--- config.mk ---
export PLATFORM = ihp-sg13g2
export DESIGN_NAME = router_term_fifo
export DESIGN_NICKNAME = d
export VERILOG_FILES = /design/src/rtl/router_pkg.sv /design/src/rtl/router_term_fifo.sv
export SDC_FILE = /design/constraint.sdc
export NUM_CORES = 1
export LEC_CHECK = 0
export BUFFER_PORTS_ARGS = -buffer_cell sg13g2_buf_2
export CORE_ASPECT_RATIO = 0.7
export CORE_MARGIN = 25
export CORE_UTILIZATION = 55
export CTS_CLUSTER_DIAMETER = 100
export DETAILED_ROUTE_END_ITERATION = 10
export PLACE_DENSITY = 0.75
export RECOVER_POWER = 25
export SLEW_MARGIN = 20
export SYNTH_ARGS = -nofsm -noshare
export SYNTH_HDL_FRONTEND = slang
export SYNTH_SLANG_ARGS = --single-unit
export TNS_END_PERCENT = 30
--- constraint.sdc ---
create_clock -name clk -period 2.4 [get_ports clk]
set_input_delay 0.6 -clock clk [delete_from_list [all_inputs] [get_ports clk]]
set_output_delay 0.6 -clock clk [all_outputs]
set_load 0.01 [all_outputs]
--- src/rtl/router_pkg.sv ---
// Shared router packet layout: default width, field positions,
// terminal FIFO state encodings and destination extraction helpers.
package router_pkg;

    localparam int PCK_SZ_DEF = 40;

    localparam int NXT_HI  = 39;
    localparam int NXT_LO  = 32;
    localparam int ROW_HI  = 31;
    localparam int ROW_LO  = 28;
    localparam int COL_HI  = 27;
    localparam int COL_LO  = 24;
    localparam int MODE_B  = 23;
    localparam int PAY_HI  = 22;
    localparam int PAY_LO  = 0;

    localparam logic [1:0] ST_EMPTY  = 2'd0;
    localparam logic [1:0] ST_ACTIVE = 2'd1;
    localparam logic [1:0] ST_FULL   = 2'd2;

    function automatic logic [3:0] dst_row(
        input logic [PCK_SZ_DEF-1:0] pkt
    );
        return pkt[ROW_HI:ROW_LO];
    endfunction

    function automatic logic [3:0] dst_col(
        input logic [PCK_SZ_DEF-1:0] pkt
    );
        return pkt[COL_HI:COL_LO];
    endfunction

endpackage

--- src/rtl/router_term_fifo.sv ---
// Terminal FIFO between an agent and its router port, with an
// occupancy count, sticky overflow flag and a stall watchdog.
// Ports: clk, reset (async active-low), push/din (agent side),
// data_out/pndng/popin (router side), full, count, overflow, stall.
// Optional macro ROUTER_TERM_FIFO_DST_CHECK_EN adds a destination
// range check that drops bad packets and pulses bad_dst.
module router_term_fifo
    import router_pkg::*;
#(
    parameter int PCK_SZ    = PCK_SZ_DEF,
    parameter int DEPTH     = 16,
    parameter int ROWS      = 4,
    parameter int COLUMS    = 4,
    parameter int STALL_LIM = 128
) (
    input  logic                       clk,
    input  logic                       reset,
    input  logic                       push,
    input  logic [PCK_SZ-1:0]          din,
    output logic                       full,
    output logic [PCK_SZ-1:0]          data_out,
    output logic                       pndng,
    input  logic                       popin,
    output logic [$clog2(DEPTH+1)-1:0] count,
`ifdef ROUTER_TERM_FIFO_DST_CHECK_EN
    output logic                       bad_dst,
`endif
    output logic                       overflow,
    output logic                       stall
);

    localparam int PW = $clog2(DEPTH);
    localparam int CW = $clog2(DEPTH+1);
    localparam int WW = $clog2(STALL_LIM+1);

    localparam logic [CW-1:0] CNT_FULL = CW'(DEPTH);
    localparam logic [WW-1:0] WD_LIM   = WW'(STALL_LIM);

    logic [PCK_SZ-1:0] mem_q [DEPTH];

    logic [PW-1:0] wr_ptr_q, wr_ptr_d;
    logic [PW-1:0] rd_ptr_q, rd_ptr_d;
    logic [CW-1:0] count_q,  count_d;
    logic [WW-1:0] wd_q,     wd_d;
    logic          ovf_q,    ovf_d;
    logic          stall_q,  stall_d;
    logic [1:0]    state;
    logic          dst_ok;
    logic          do_pop;
    logic          do_wr;

`ifdef ROUTER_TERM_FIFO_DST_CHECK_EN
    localparam logic [3:0] ROWS_L = 4'(ROWS);
    localparam logic [3:0] COLS_L = 4'(COLUMS);

    logic bad_q, bad_d;

    assign dst_ok = (dst_row(din) < ROWS_L) &&
                    (dst_col(din) < COLS_L);
    assign bad_d  = push && !dst_ok;
    assign bad_dst = bad_q;

    always_ff @(posedge clk or negedge reset) begin
        if (!reset) bad_q <= 1'b0;
        else        bad_q <= bad_d;
    end
`else
    assign dst_ok = 1'b1;
`endif

    always_comb begin
        state = ST_ACTIVE;
        if (count_q == '0)      state = ST_EMPTY;
        if (count_q == CNT_FULL) state = ST_FULL;
    end

    assign full  = (state == ST_FULL);
    assign pndng = (state != ST_EMPTY);

    // A pop frees the slot in the same edge, so a full FIFO can
    // still accept a write when popin is also asserted.
    assign do_pop = popin && pndng;
    assign do_wr  = push && dst_ok && (!full || do_pop);

    always_comb begin
        wr_ptr_d = wr_ptr_q;
        rd_ptr_d = rd_ptr_q;
        if (do_wr)  wr_ptr_d = wr_ptr_q + PW'(1);
        if (do_pop) rd_ptr_d = rd_ptr_q + PW'(1);
        count_d = count_q + CW'(do_wr) - CW'(do_pop);
        ovf_d   = ovf_q | (push && dst_ok && full && !popin);
    end

    always_comb begin
        wd_d = '0;
        if (pndng && !popin)
            wd_d = (wd_q == WD_LIM) ? wd_q : wd_q + WW'(1);
        stall_d = stall_q | (wd_d == WD_LIM);
    end

    always_ff @(posedge clk or negedge reset) begin
        if (!reset) begin
            wr_ptr_q <= '0;
            rd_ptr_q <= '0;
            count_q  <= '0;
            wd_q     <= '0;
            ovf_q    <= 1'b0;
            stall_q  <= 1'b0;
        end else begin
            wr_ptr_q <= wr_ptr_d;
            rd_ptr_q <= rd_ptr_d;
            count_q  <= count_d;
            wd_q     <= wd_d;
            ovf_q    <= ovf_d;
            stall_q  <= stall_d;
        end
    end

    always_ff @(posedge clk) begin
        if (do_wr) mem_q[wr_ptr_q] <= din;
    end

    // Gate the head so the uninitialised array never shows up.
    assign data_out = pndng ? mem_q[rd_ptr_q] : '0;
    assign count    = count_q;
    assign overflow = ovf_q;
    assign stall    = stall_q;

endmodule
# Yosys cells after proc, flatten, opt, wreduce, memory -nomap -nowiden
# Memories as Yosys holds them, arrays and structs flattened.
# Index checks and enable logic that the tools add are counted.
# totals
regBits,23
latch_bits,0
ramBits,640
mem_bits_ro,0
inputBits,44
word_cells,35
n_memories,1
# op_classes
addsub,5
multipliers,0
div,0
magnitude_cmp,0
eq_ne,4
shift,0
muxes,7
bitwise_logic,2
reduce_logical,10
# mem_list
name,depth,width,read_ports,rd_ports_with_merged_regs,wr,line_no,source
mem_q,16,40,1,0,1,router_term_fifo.sv:39,logic [PCK_SZ-1:0] mem_q [DEPTH];
# ops
op,count
40-bit 2-to-1 mux,1
8-bit == test (second input constant),2
8-bit 2-to-1 mux,2
4-bit by 1-bit adder with 4-bit output (second input constant),2
8-bit by 1-bit adder with 8-bit output (second input constant),1
5-bit by 1-bit adder with 5-bit output,1
5-bit == test (second input constant),1
1-bit logical AND,5
5-bit zero test,1
5-bit by 1-bit subtractor with 5-bit output,1
1-bit 2-to-1 mux,3
2-bit == test (second input constant),1
1-bit zero test,2
2-bit 2-to-1 mux,1
1-bit bitwise OR,2
2-bit nonzero test,1
1-bit logical OR,1

# Longest topological paths before layout
# Gate-level depths: netlist of the first run.
# depth
ltp_word,9
ltp_mapped,9

# Worst setup path before layout of the first run
# Ideal clock, no wire load.
# synth_timing
path_kind,reg-to-output
from,"register count_q[3], in the netlist count[3]"
to,output port data_out[0]
arrival_ns,1.035
required_time_ns,1.800
slack_ns,0.765
path_stages_with_launch,10
path_buffers,5
path_cell_list,dfrbpq_1 -> buf_16 -> nor4_2 -> buf_8 -> nand2_2 -> buf_4 -> nand2b_2 -> buf_8 -> buf_8 -> o21ai_1
# synth_via
elab_chain_cells,5
elab_cells_between_ends,6
classes_between,eq/ne (1); mux (3); reduce/logical (2)
# synth_lines
item,line_no,source
start: declaration,router_term_fifo.sv:43,"logic [CW-1:0] count_q, count_d;"
start signal: assignment,router_term_fifo.sv:112,count_q <= count_d;
5-bit zero test,router_term_fifo.sv:73,if (count_q == '0) state = ST_EMPTY;
1-bit 2-to-1 mux,router_term_fifo.sv:73,
2-bit 2-to-1 mux *,router_term_fifo.sv:74,if (count_q == CNT_FULL) state = ST_FULL;
2-bit nonzero test *,router_term_fifo.sv:78,assign pndng = (state != ST_EMPTY);
via pndng,router_term_fifo.sv:22,"output logic pndng,"
40-bit 2-to-1 mux *,router_term_fifo.sv:124,assign data_out = pndng ? mem_q[rd_ptr_q] : '0;
end: declaration,router_term_fifo.sv:21,"output logic [PCK_SZ-1:0] data_out,"
# The timed path passes the listed nets; every way through them passes the cells marked *.

# Worst setup path after layout of the first run
# layout_timing
from,register rd_ptr_q[2]
to,output port data_out[35]
# layout_via
elab_chain_cells,2
# layout_lines
item,line_no,source
start: declaration,router_term_fifo.sv:42,"logic [PW-1:0] rd_ptr_q, rd_ptr_d;"
start signal: assignment,router_term_fifo.sv:111,rd_ptr_q <= rd_ptr_d;
memory read 16 x 40 bit,--,
40-bit 2-to-1 mux,router_term_fifo.sv:124,
# Every way passes these cells.

==> flow_metrics.env, run 1 <==
export IMPL_worstPathArrival_ns=1.73
export IMPL_worst_hold_slack_ns=0.288
export IMPL_fmax_ghz=0.429
export IMPL_min_to="stall"
export IMPL_start_util=0.557
export IMPL_finalWorstSetupSlack_ns=0.0715
export IMPL_p_switching_w=0.0103
export IMPL_drt_wl_total_mm=101
export IMPL_place_congestion=0.471
export IMPL_via_per_inst=6.08
export IMPL_critPathCaptureType="output pin"
export IMPL_fanout_violations=1
export IMPL_cts_sinks=663
export IMPL_fp_coreArea_sq_um=104000
export IMPL_taps=0
export IMPL_metal4_wirelength_um=880
export IMPL_register_area_sq_um=32500
export IMPL_fill_cells=4546
export IMPL_p_int_w=0.0367
export IMPL_outcome="finished with violations"
export IMPL_path_cells="buf_8 -> buf_2 -> buf_2 -> mux4_1 -> nor2b_1 -> a21oi_1 -> o21ai_1 -> buf_2"
export IMPL_insertion_delay_ns=0.34
export IMPL_final_net_count=2943
export IMPL_numCtsBuffers=100
export IMPL_whs_path_depth=2
export IMPL_placedCellCount=2792
export IMPL_power_w=0.0471
export IMPL_crit_reg2reg_launch="count[0]"
export IMPL_route_metal3_wl_mm=45.6
export IMPL_netlist_area_leader_share=0.562
export IMPL_grt_pass1_wl_mm=152
export IMPL_drtIter0Drc=958
export IMPL_via_count=17700
export IMPL_synthCells=1997
export IMPL_pin_count=93
export IMPL_cts_tree="done"
export IMPL_clockPowerShare=0.216
export IMPL_cap_violations=0
export IMPL_synth_avg_cell_area_sq_um=29.0
export IMPL_crit_path_frequent_cell="buf_2"
export IMPL_synth_seq_cells=663
export IMPL_path_clk_slew_ns=0.02
export IMPL_relSlewSlack=0.656
export IMPL_path_max_fanout=8
export IMPL_place_ws_ns=0.255
export IMPL_worst_ep_required_time_ns=1.80
export IMPL_hold_start="stall"
export IMPL_finalHoldViolations=0
export IMPL_combPwrFrac=0.270
export IMPL_ys_types=37
export IMPL_grt_ovfl_total=0
export IMPL_num_antenna_cells=0
export IMPL_r2r_end="mem_q[11][19]"
export IMPL_cts_buffer_depth=3
export IMPL_setup_viol_count_final=0
export IMPL_period_share=0.970
export IMPL_min_period_ns=2.33
export IMPL_switching_share=0.219
export IMPL_cpPeakStageDelay_ns=0.28
export IMPL_worstRegToRegCells=8
export IMPL_routed_top_layer="Metal4"
export IMPL_h_tree_depth=4
export IMPL_fp_dieH_um=321
export IMPL_port_buffers=92
export IMPL_ys_top_cells_by_area="dfrbpq_1, mux2_1, mux4_1"
export IMPL_cts_root_buf="buf_16"
export IMPL_worstHoldPathType="flip-flop to flip-flop"
export IMPL_wl_per_cell_um=34.6
export IMPL_antenna_found_initial=0
export IMPL_yosysTopAreaCell="dfrbpq_1"
export IMPL_worstMarginPinSlew_ns=0.862
export IMPL_rows=71
export IMPL_die_area_sq_um=141000
export IMPL_syn_to_final_growth_pct=15.0
export IMPL_remaining_drc_errors=0
export IMPL_slew_violations=0
export IMPL_hpwlAfterDp_mm=74.8
export IMPL_rrSetupSlack_ns=0.17
export IMPL_violations="fanout limit"
export IMPL_cp_num_buf_inv=4
export IMPL_p_per_area_nw_per_um2=708
export IMPL_critical_path_slowest_cell="mux4_1"
export IMPL_syn_area_sq_um=57800
export IMPL_critPathLaunchType="flip-flop"
export IMPL_drive_gt1_frac=0.111
export IMPL_finalSetupTns_ns=0
export IMPL_grt_pass1_vias=19700
export IMPL_grt_max_degree=17
export IMPL_instances_no_fill=2911
export IMPL_pwr_share_seq=0.514
export IMPL_synth_flop_cell="dfrbpq_1"
export IMPL_track_usage=0.0919
export IMPL_irDropWorstVdd_v=0.00829
export IMPL_fp_dieW_um=438
export IMPL_crit_family="buffers and inverters"
export IMPL_rsz0062_at_grt="true"
export IMPL_antenna_left=0
export IMPL_ys_warn_count=1
export IMPL_fin_skew_ns=0.00595
export IMPL_multi_input_area_sq_um=20400
export IMPL_yosysSeqAreaShare=0.562
export IMPL_wl_metal2_mm=54.1
export IMPL_criticalPathCategory="flip-flop to output pin"
export IMPL_dr_pass1_iters=5
export IMPL_p_leak_nw=2870
## power by group through the flow
stage	combinational, W	sequential [W]	clock (W)
floorplan	0.0105	0.0234	0
global placement	0.0125	0.0240	0
detailed placement	0.0127	0.0243	0
CTS	0.0128	0.0242	0.0102
global route	0.0137	0.0246	0.0106
finish	0.0127	0.0242	0.0102
## cells by family after synthesis
group / count (synthesis) / synth area share
compound gates: 140 / 0.0242
xor+xnor: 17 / 0.00427
buf+inv: 256 / 0.0840
flops: 663 / 0.562
mux: 800 / 0.306
other cells: 1 / 0.000125
simple gates: 120 / 0.0196
## sequential cells by signal (all words and copies together), names as in the netlist
signal and count:
stall 1, wr_ptr_q 4, count 5, wd_q 8, mem_q 640, rd_ptr_q 4
overflow 1
## layout by cell type, fill, tap and decap left out, types with 3 or more instances in the layout
cell | netlist | layout
a221oi_1 | 3 | 3
buf_4 | 32 | 28
nor3_1 | 7 | 11
dfrbpq_1 | 663 | 660
o21ai_1 | 44 | 44
buf_16 | 50 | 113
a22oi_1 | 40 | 40
xnor2_1 | 12 | 12
buf_1 | 86 | 212
buf_2 | 32 | 152
and2_1 | 4 | 4
nand2b_1 | 6 | 6
mux4_1 | 160 | 160
inv_1 | 5 | 6
nor2b_1 | 44 | 44
buf_8 | 50 | 19
nand4_1 | 3 | 3
dfrbpq_2 | 0 | 3
tiehi | 1 | 640
nor2_1 | 11 | 15
nand3_1 | 9 | 9
mux2_1 | 640 | 640
a21oi_1 | 45 | 48
xor2_1 | 5 | 5
nand2_1 | 16 | 18
## synthesized netlist by cell type, types with 11 or more instances
master / instances
dfrbpq_1: 663
mux2_1: 640
mux4_1: 160
buf_1: 86
buf_16: 50
buf_8: 50
a21oi_1: 45
nor2b_1: 44
o21ai_1: 44
a22oi_1: 40
buf_2: 32
buf_4: 32
nand2_1: 16
xnor2_1: 12
nor2_1: 11
## worst min-delay path: cells and delay by family (launching register included)
| family | cells | cell delay, ns |
|---|---|---|
| flip-flops | 1 | 0.17 |
| buffers and inverters | 1 | 0.03 |
| AO/OA/AOI/OAI | 1 | 0.04 |
## per-layer routing
layer   vias to the layer above  track usage
Metal5                        -            0
Metal2                     8371        0.221
Metal1                     9162            -
Metal4                        0            0
Metal3                      155        0.153
## repair_timing
item,CTS,global route
hold endpoints to repair,0,0
setup buffers,4,1
hold buffers,0,0
resized for setup,5,39
endpoints found under the setup margin,34,38
pin swaps,1,4
## how the worst max path moves through the flow
stage / startpoint / end / slack [ns] / depth (start not counted)
6_report: rd_ptr_q[2] / data_out[35] / 0.07 / 8
3_5_place_dp: count[1] / data_out[34] / 0.26 / 7
5_1_grt: rd_ptr_q[2] / data_out[33] / -0.07 / 8
2_1_floorplan: count[3] / data_out[0] / 0.76 / 9
4_1_cts: count[3] / data_out[17] / -0.03 / 8
3_3_place_gp: count[1] / data_out[34] / 0.29 / 7
## final cells by class
cell class / instances / share of cell area
Sequential cell: 663 / 0.489
Multi-Input combinational cell: 1077 / 0.307
Clock buffer: 113 / 0.0771
Tie cell: 640 / 0.0699
Timing Repair Buffer: 411 / 0.0567
Clock inverter: 1 / 0.0000819
Inverter: 6 / 0.000519
## metrics by stage
step	instance area [sq um]	utilization
2_1_floorplan	62500	-
3_3_place_gp	61400	0.591
3_5_place_dp	61400	0.591
4_1_cts	66600	0.641
5_1_grt	66500	0.640
6_report	66500	0.640
(Power assumes the default switching activity.)
==> run 2: changes to the inputs <==
==> constraint.sdc (replaced) <==
create_clock -name clk -period 2.4 [get_ports clk]
set_input_delay 0.48 -clock clk [delete_from_list [all_inputs] [get_ports clk]]
set_output_delay 0.48 -clock clk [all_outputs]
set_load 0.01 [all_outputs]
==> run 2 against run 1 <==
Against the previous run:
- the run still ends with fanout limit unresolved
- clock-buffer cell count unchanged
- fmax increased by 3.0%
- worst hold slack improved by 0.0029 ns
- highest routed layer is now Metal5
- sequential cell count unchanged
- design area decreased by 0.35%
- clock skew increased by 0.0022 ns
- critical path depth decreased by 2
==> flow_metrics.env, run 2 (synthesis results as in run 1) <==
export IMPL_combPwrFrac=0.268
export IMPL_port_buffers=92
export IMPL_via_count=17500
export IMPL_crit_path_frequent_cell="buf_2"
export IMPL_track_usage=0.0923
export IMPL_insertion_delay_ns=0.33
export IMPL_path_max_fanout=8
export IMPL_cts_hold_buffers=0
export IMPL_drive_gt1_frac=0.107
export IMPL_start_util=0.557
export IMPL_metal4_wirelength_mm=1.45
export IMPL_grt_pass1_vias=19500
export IMPL_antenna_found_initial=0
export IMPL_cts_root_buf="buf_16"
export IMPL_p_per_area_nw_per_um2=710
export IMPL_clockPowerShare=0.217
export IMPL_drt_wl_total_mm=101
export IMPL_die_area_sq_um=141000
export IMPL_outcome="finished with violations"
export IMPL_critPathLaunchType="flip-flop"
export IMPL_wl_metal2_mm=54.3
export IMPL_route_metal3_wl_mm=44.9
export IMPL_fin_skew_ns=0.00816
export IMPL_finalHoldViolations=0
export IMPL_p_int_w=0.0367
export IMPL_cpPeakStageDelay_ns=0.35
export IMPL_rsz0062_at_grt="false"
export IMPL_drtIter0Drc=783
export IMPL_fanout_violations=1
export IMPL_cts_buffer_depth=3
export IMPL_grt_pass1_wl_mm=152
export IMPL_violations="fanout limit"
export IMPL_crit_family="buffers and inverters"
export IMPL_routed_top_layer="Metal5"
export IMPL_fp_coreArea_sq_um=104000
export IMPL_pin_count=93
export IMPL_setup_viol_count_final=0
export IMPL_register_area_sq_um=32500
export IMPL_multi_input_area_sq_um=20400
export IMPL_via_per_inst=6.06
export IMPL_worstHoldPathType="flip-flop to flip-flop"
export IMPL_pwr_share_seq=0.515
export IMPL_relSlewSlack=0.631
export IMPL_power_w=0.0470
export IMPL_finalSetupTns_ns=0
export IMPL_slew_violations=0
export IMPL_p_leak_nw=2890
export IMPL_path_cells="buf_2 -> buf_1 -> mux4_1 -> a21oi_1 -> o21ai_1 -> buf_2"
export IMPL_cts_sinks=663
export IMPL_regMostFlops="mem_q"
export IMPL_hpwlAfterDp_mm=74.0
export IMPL_critical_path_slowest_cell="buf_1"
export IMPL_min_period_ns=2.26
export IMPL_path_clk_slew_ns=0.02
export IMPL_cts_tree="done"
export IMPL_worstMarginPinSlew_ns=0.926
export IMPL_grt_max_degree=17
export IMPL_cap_violations=0
export IMPL_antenna_left=0
export IMPL_largest_register_ffs=640
export IMPL_h_tree_depth=4
export IMPL_crit_reg2reg_launch="count[0]"
export IMPL_fill_cells=4540
export IMPL_fp_dieH_um=321
export IMPL_worstPathArrival_ns=1.78
export IMPL_taps=0
export IMPL_final_net_count=2917
export IMPL_worst_ep_required_time_ns=1.92
export IMPL_rows=71
export IMPL_startpoint="rd_ptr_q[3]"
export IMPL_final_cell_mix="dfrbpq_1, mux2_1, tiehi"
export IMPL_final_common_cell="dfrbpq_1"
export IMPL_syn_to_final_growth_pct=14.6
export IMPL_num_antenna_cells=0
export IMPL_fp_dieW_um=438
export IMPL_grt_ovfl_total=0
export IMPL_wl_per_cell_um=34.9
export IMPL_p_switching_w=0.0103
export IMPL_fmax_ghz=0.442
export IMPL_period_share=0.942
export IMPL_hold_start="stall"
export IMPL_criticalPathCategory="flip-flop to output pin"
export IMPL_irDropWorstVdd_v=0.0123
export IMPL_critPathCaptureType="output pin"
export IMPL_remaining_drc_errors=0
export IMPL_numCtsBuffers=100
export IMPL_switching_share=0.219
export IMPL_cp_num_buf_inv=3
export IMPL_dr_pass1_iters=4
export IMPL_place_congestion=0.474
[run 2: changes by cell type in the layout (fill, tap and decap cells not counted)]
cell / previous run / this run
buf_1: 212 / 199
buf_4: 28 / 17
buf_2: 152 / 147
buf_8: 19 / 22
a21oi_1: 48 / 49
a21oi_2: 1 / 0
dfrbpq_1: 660 / 661
dfrbpq_2: 3 / 2
inv_1: 6 / 7
inv_2: 1 / 0
nor3_1: 11 / 10
nor3_2: 2 / 3
[run 2: final cells by class]
class / instances / share of cell area
Timing Repair Buffer: 385 / 0.0535
Inverter: 6 / 0.000493
Sequential cell: 663 / 0.490
Clock inverter: 1 / 0.0000822
Multi-Input combinational cell: 1077 / 0.308
Tie cell: 640 / 0.0701
Clock buffer: 113 / 0.0774
[run 2: timing repair]
item	CTS	global route
gates resized for setup	1	14
setup buffers	0	1
endpoints found under the setup margin	8	26
gates cloned	0	0
pin swaps	0	2
[run 2: power by group through the flow]
stage               clock [W]  combinational [W]  sequential, W
finish                 0.0102             0.0126         0.0242
global route           0.0106             0.0136         0.0246
CTS                    0.0102             0.0128         0.0243
detailed placement          0             0.0126         0.0244
global placement            0             0.0125         0.0241
floorplan                   0             0.0105         0.0234
[run 2: final timing paths]
| path | end | slack, ns | depth (start not counted) |
|---|---|---|---|
| max in group asynchronous | rd_ptr_q[0] | 1.52 | 3 |
| max reg2reg | mem_q[13][14] | 0.23 | 7 |
| min | stall | 0.29 | 2 |
| min reg2reg | stall | 0.29 | 2 |
| max | data_out[34] | 0.14 | 6 |
| min in group asynchronous | overflow | 0.33 | 1 |
[run 2: metal layers]
metal,GRT usage,vias up
Metal1,-,9110
Metal2,0.223,8173
Metal3,0.152,199
Metal4,0.00113,6
Metal5,0,-
[run 2: tightest hold or removal path: stages, from the launching register on]
cell	delay, ns
dfrbpq_1	0.17
inv_1	0.04
o21ai_1	0.04
[run 2: metrics by stage]
step,util,setup WS (ns),std cells,hold WS [ns],cell area (sq um)
final,0.638,0.138,2885,0.291,66300
after global routing,0.638,0.0112,2885,0.274,66300
after CTS,0.640,0.00275,2884,0.249,66400
after detailed placement,0.590,0.306,2770,0.285,61300
after global placement,0.590,0.339,2770,0.277,61300
after floorplan,-,0.885,2636,0.284,62500
==> run 3: changes to the inputs <==
--- a/config.mk
+++ b/config.mk
@@ -13,6 +13,7 @@
 export DETAILED_ROUTE_END_ITERATION = 10
 export PLACE_DENSITY = 0.75
 export RECOVER_POWER = 25
+export REMOVE_ABC_BUFFERS = 1
 export SLEW_MARGIN = 20
 export SYNTH_ARGS = -nofsm -noshare
 export SYNTH_HDL_FRONTEND = slang
==> run 3 against run 2 <==
Against the previous run:
- the flow still finishes with violations (fanout limit)
- combinational power hardly changed
- non-clock buffer count is 4 higher
- sequential share of layout area is 0.12 points higher
- first-iteration DRC count down 12%
- clock-buffer cell count unchanged
- critical path depth increased by 2
- largest cell class unchanged
- largest power group unchanged
==> flow_metrics.env, run 3 (synthesis results as in run 1) <==
export IMPL_outcome="finished with violations"
export IMPL_violations="fanout limit"
export IMPL_largest_register_ffs=640
export IMPL_p_leak_nw=2890
export IMPL_die_area_sq_um=141000
export IMPL_final_net_count=2921
export IMPL_pin_count=93
export IMPL_critPathLaunchType="flip-flop"
export IMPL_via_count=17600
export IMPL_grt_max_degree=17
export IMPL_cts_sinks=663
export IMPL_insertion_delay_ns=0.34
export IMPL_drive_gt1_frac=0.105
export IMPL_cts_root_buf="buf_16"
export IMPL_cts_buffer_depth=3
export IMPL_final_common_cell="dfrbpq_1"
export IMPL_fin_skew_ns=0.00847
export IMPL_grt_ovfl_total=0
export IMPL_criticalPathCategory="flip-flop to output pin"
export IMPL_finalHoldViolations=0
export IMPL_wl_per_cell_um=35.4
export IMPL_critPathCaptureType="output pin"
export IMPL_irDropWorstVdd_v=0.00925
export IMPL_finalSetupTns_ns=0
export IMPL_slew_violations=0
export IMPL_drt_wl_total_mm=102
export IMPL_grt_pass1_vias=19600
export IMPL_num_antenna_cells=0
export IMPL_metal4_wirelength_mm=1.17
export IMPL_fp_dieW_um=438
export IMPL_path_max_fanout=7
export IMPL_drtIter0Drc=687
export IMPL_antenna_found_initial=0
export IMPL_fanout_violations=1
export IMPL_grt_pass1_wl_mm=154
export IMPL_wl_metal2_mm=54.6
export IMPL_place_congestion=0.471
export IMPL_rows=71
export IMPL_rsz0062_at_grt="false"
export IMPL_p_per_area_nw_per_um2=710
export IMPL_relSlewSlack=0.708
export IMPL_via_per_inst=6.10
export IMPL_fill_cells=4546
export IMPL_route_metal3_wl_mm=46.6
export IMPL_period_share=0.931
export IMPL_worst_ep_required_time_ns=1.92
export IMPL_fmax_ghz=0.448
export IMPL_port_buffers=92
export IMPL_regMostFlops="mem_q"
export IMPL_dr_pass1_iters=6
export IMPL_place_ws_ns=0.352
export IMPL_cap_violations=0
export IMPL_track_usage=0.0937
export IMPL_final_cell_mix="dfrbpq_1, mux2_1, tiehi"
export IMPL_path_clk_slew_ns=0.02
export IMPL_h_tree_depth=4
export IMPL_worstPathArrival_ns=1.75
export IMPL_cts_tree="done"
export IMPL_worstMarginPinSlew_ns=0.733
export IMPL_taps=0
export IMPL_start_util=0.557
export IMPL_fp_dieH_um=321
export IMPL_syn_to_final_growth_pct=14.3
export IMPL_hpwlAfterDp_mm=74.9
export IMPL_antenna_left=0
export IMPL_cts_hold_buffers=0
export IMPL_worstHoldPathType="flip-flop to flip-flop"
export IMPL_min_period_ns=2.23
export IMPL_fp_coreArea_sq_um=104000
export IMPL_setup_viol_count_final=0
export IMPL_remaining_drc_errors=0
export IMPL_numCtsBuffers=100
export IMPL_finalWorstSetupSlack_ns=0.167
run 3: cell count changes in the layout (fill, tap and decap cells not counted):
cell,delta
nand2_1,+1
dfrbpq_1,-1
dfrbpq_2,+1
nor3_2,-1
buf_1,+10
nand2_2,-1
nor3_1,+1
buf_8,-11
inv_1,-1
buf_2,+7
inv_2,+1
buf_4,-2
run 3: final cells by class:
cell class,count,area [sq um],area share
clock buffers,113,5130,0.0775
clock inverters,1,5.44,0.0000824
inverters,6,34.5,0.000522
multi-input cells,1077,20400,0.309
flip-flops and latches,663,32500,0.491
tie cells,640,4640,0.0703
repair buffers,389,3390,0.0513
run 3: metal layers:
layer   track usage  part of all wire
Metal5            0                 0
Metal4      0.00134             0.011
Metal2        0.222              0.53
Metal3        0.157              0.45
run 3: repair_timing:
item / 4_1_cts / 5_1_grt
setup buffers: 1 / 0
endpoints found under the setup margin: 17 / 26
pin swaps: 1 / 0
gates resized for setup: 3 / 9
run 3: stage by stage:
step                      power (W)  std cells   util  hold slack [ns]  instance area (sq um)
after floorplan              0.0337       2386      -            0.284                  57600
after global placement       0.0365       2774  0.588            0.282                  61100
after CTS                    0.0472       2889  0.638            0.272                  66300
final                        0.0470       2889  0.637            0.284                  66100
after detailed placement     0.0369       2774  0.588            0.280                  61100
after global routing         0.0487       2889  0.637            0.285                  66100
run 3: power by group:
group | internal, W | total [W] | switching [W]
Clock | 0.00683 | 0.0102 | 0.00338
Combinational | 0.00753 | 0.0125 | 0.00500
Sequential | 0.0223 | 0.0242 | 0.00196
run 3: worst paths after layout:
kind | start | to | slack [ns] | cells after the start
max | count[3] | data_out[33] | 0.17 | 8
min | stall | stall | 0.28 | 2
max reg2reg | count[2] | mem_q[9][23] | 0.30 | 8
min reg2reg | stall | stall | 0.28 | 2
max in group asynchronous | reset | wd_q[1] | 1.64 | 2
min in group asynchronous | reset | stall | 0.47 | 1
run 3: critical path: stages (launching register included):
cell and delay [ns]:
dfrbpq_1 0.23, nor4_2 0.19, buf_8 0.12, a21oi_1 0.08, buf_1 0.19, buf_2 0.18
a22oi_1 0.11, o21ai_1 0.17, buf_2 0.14
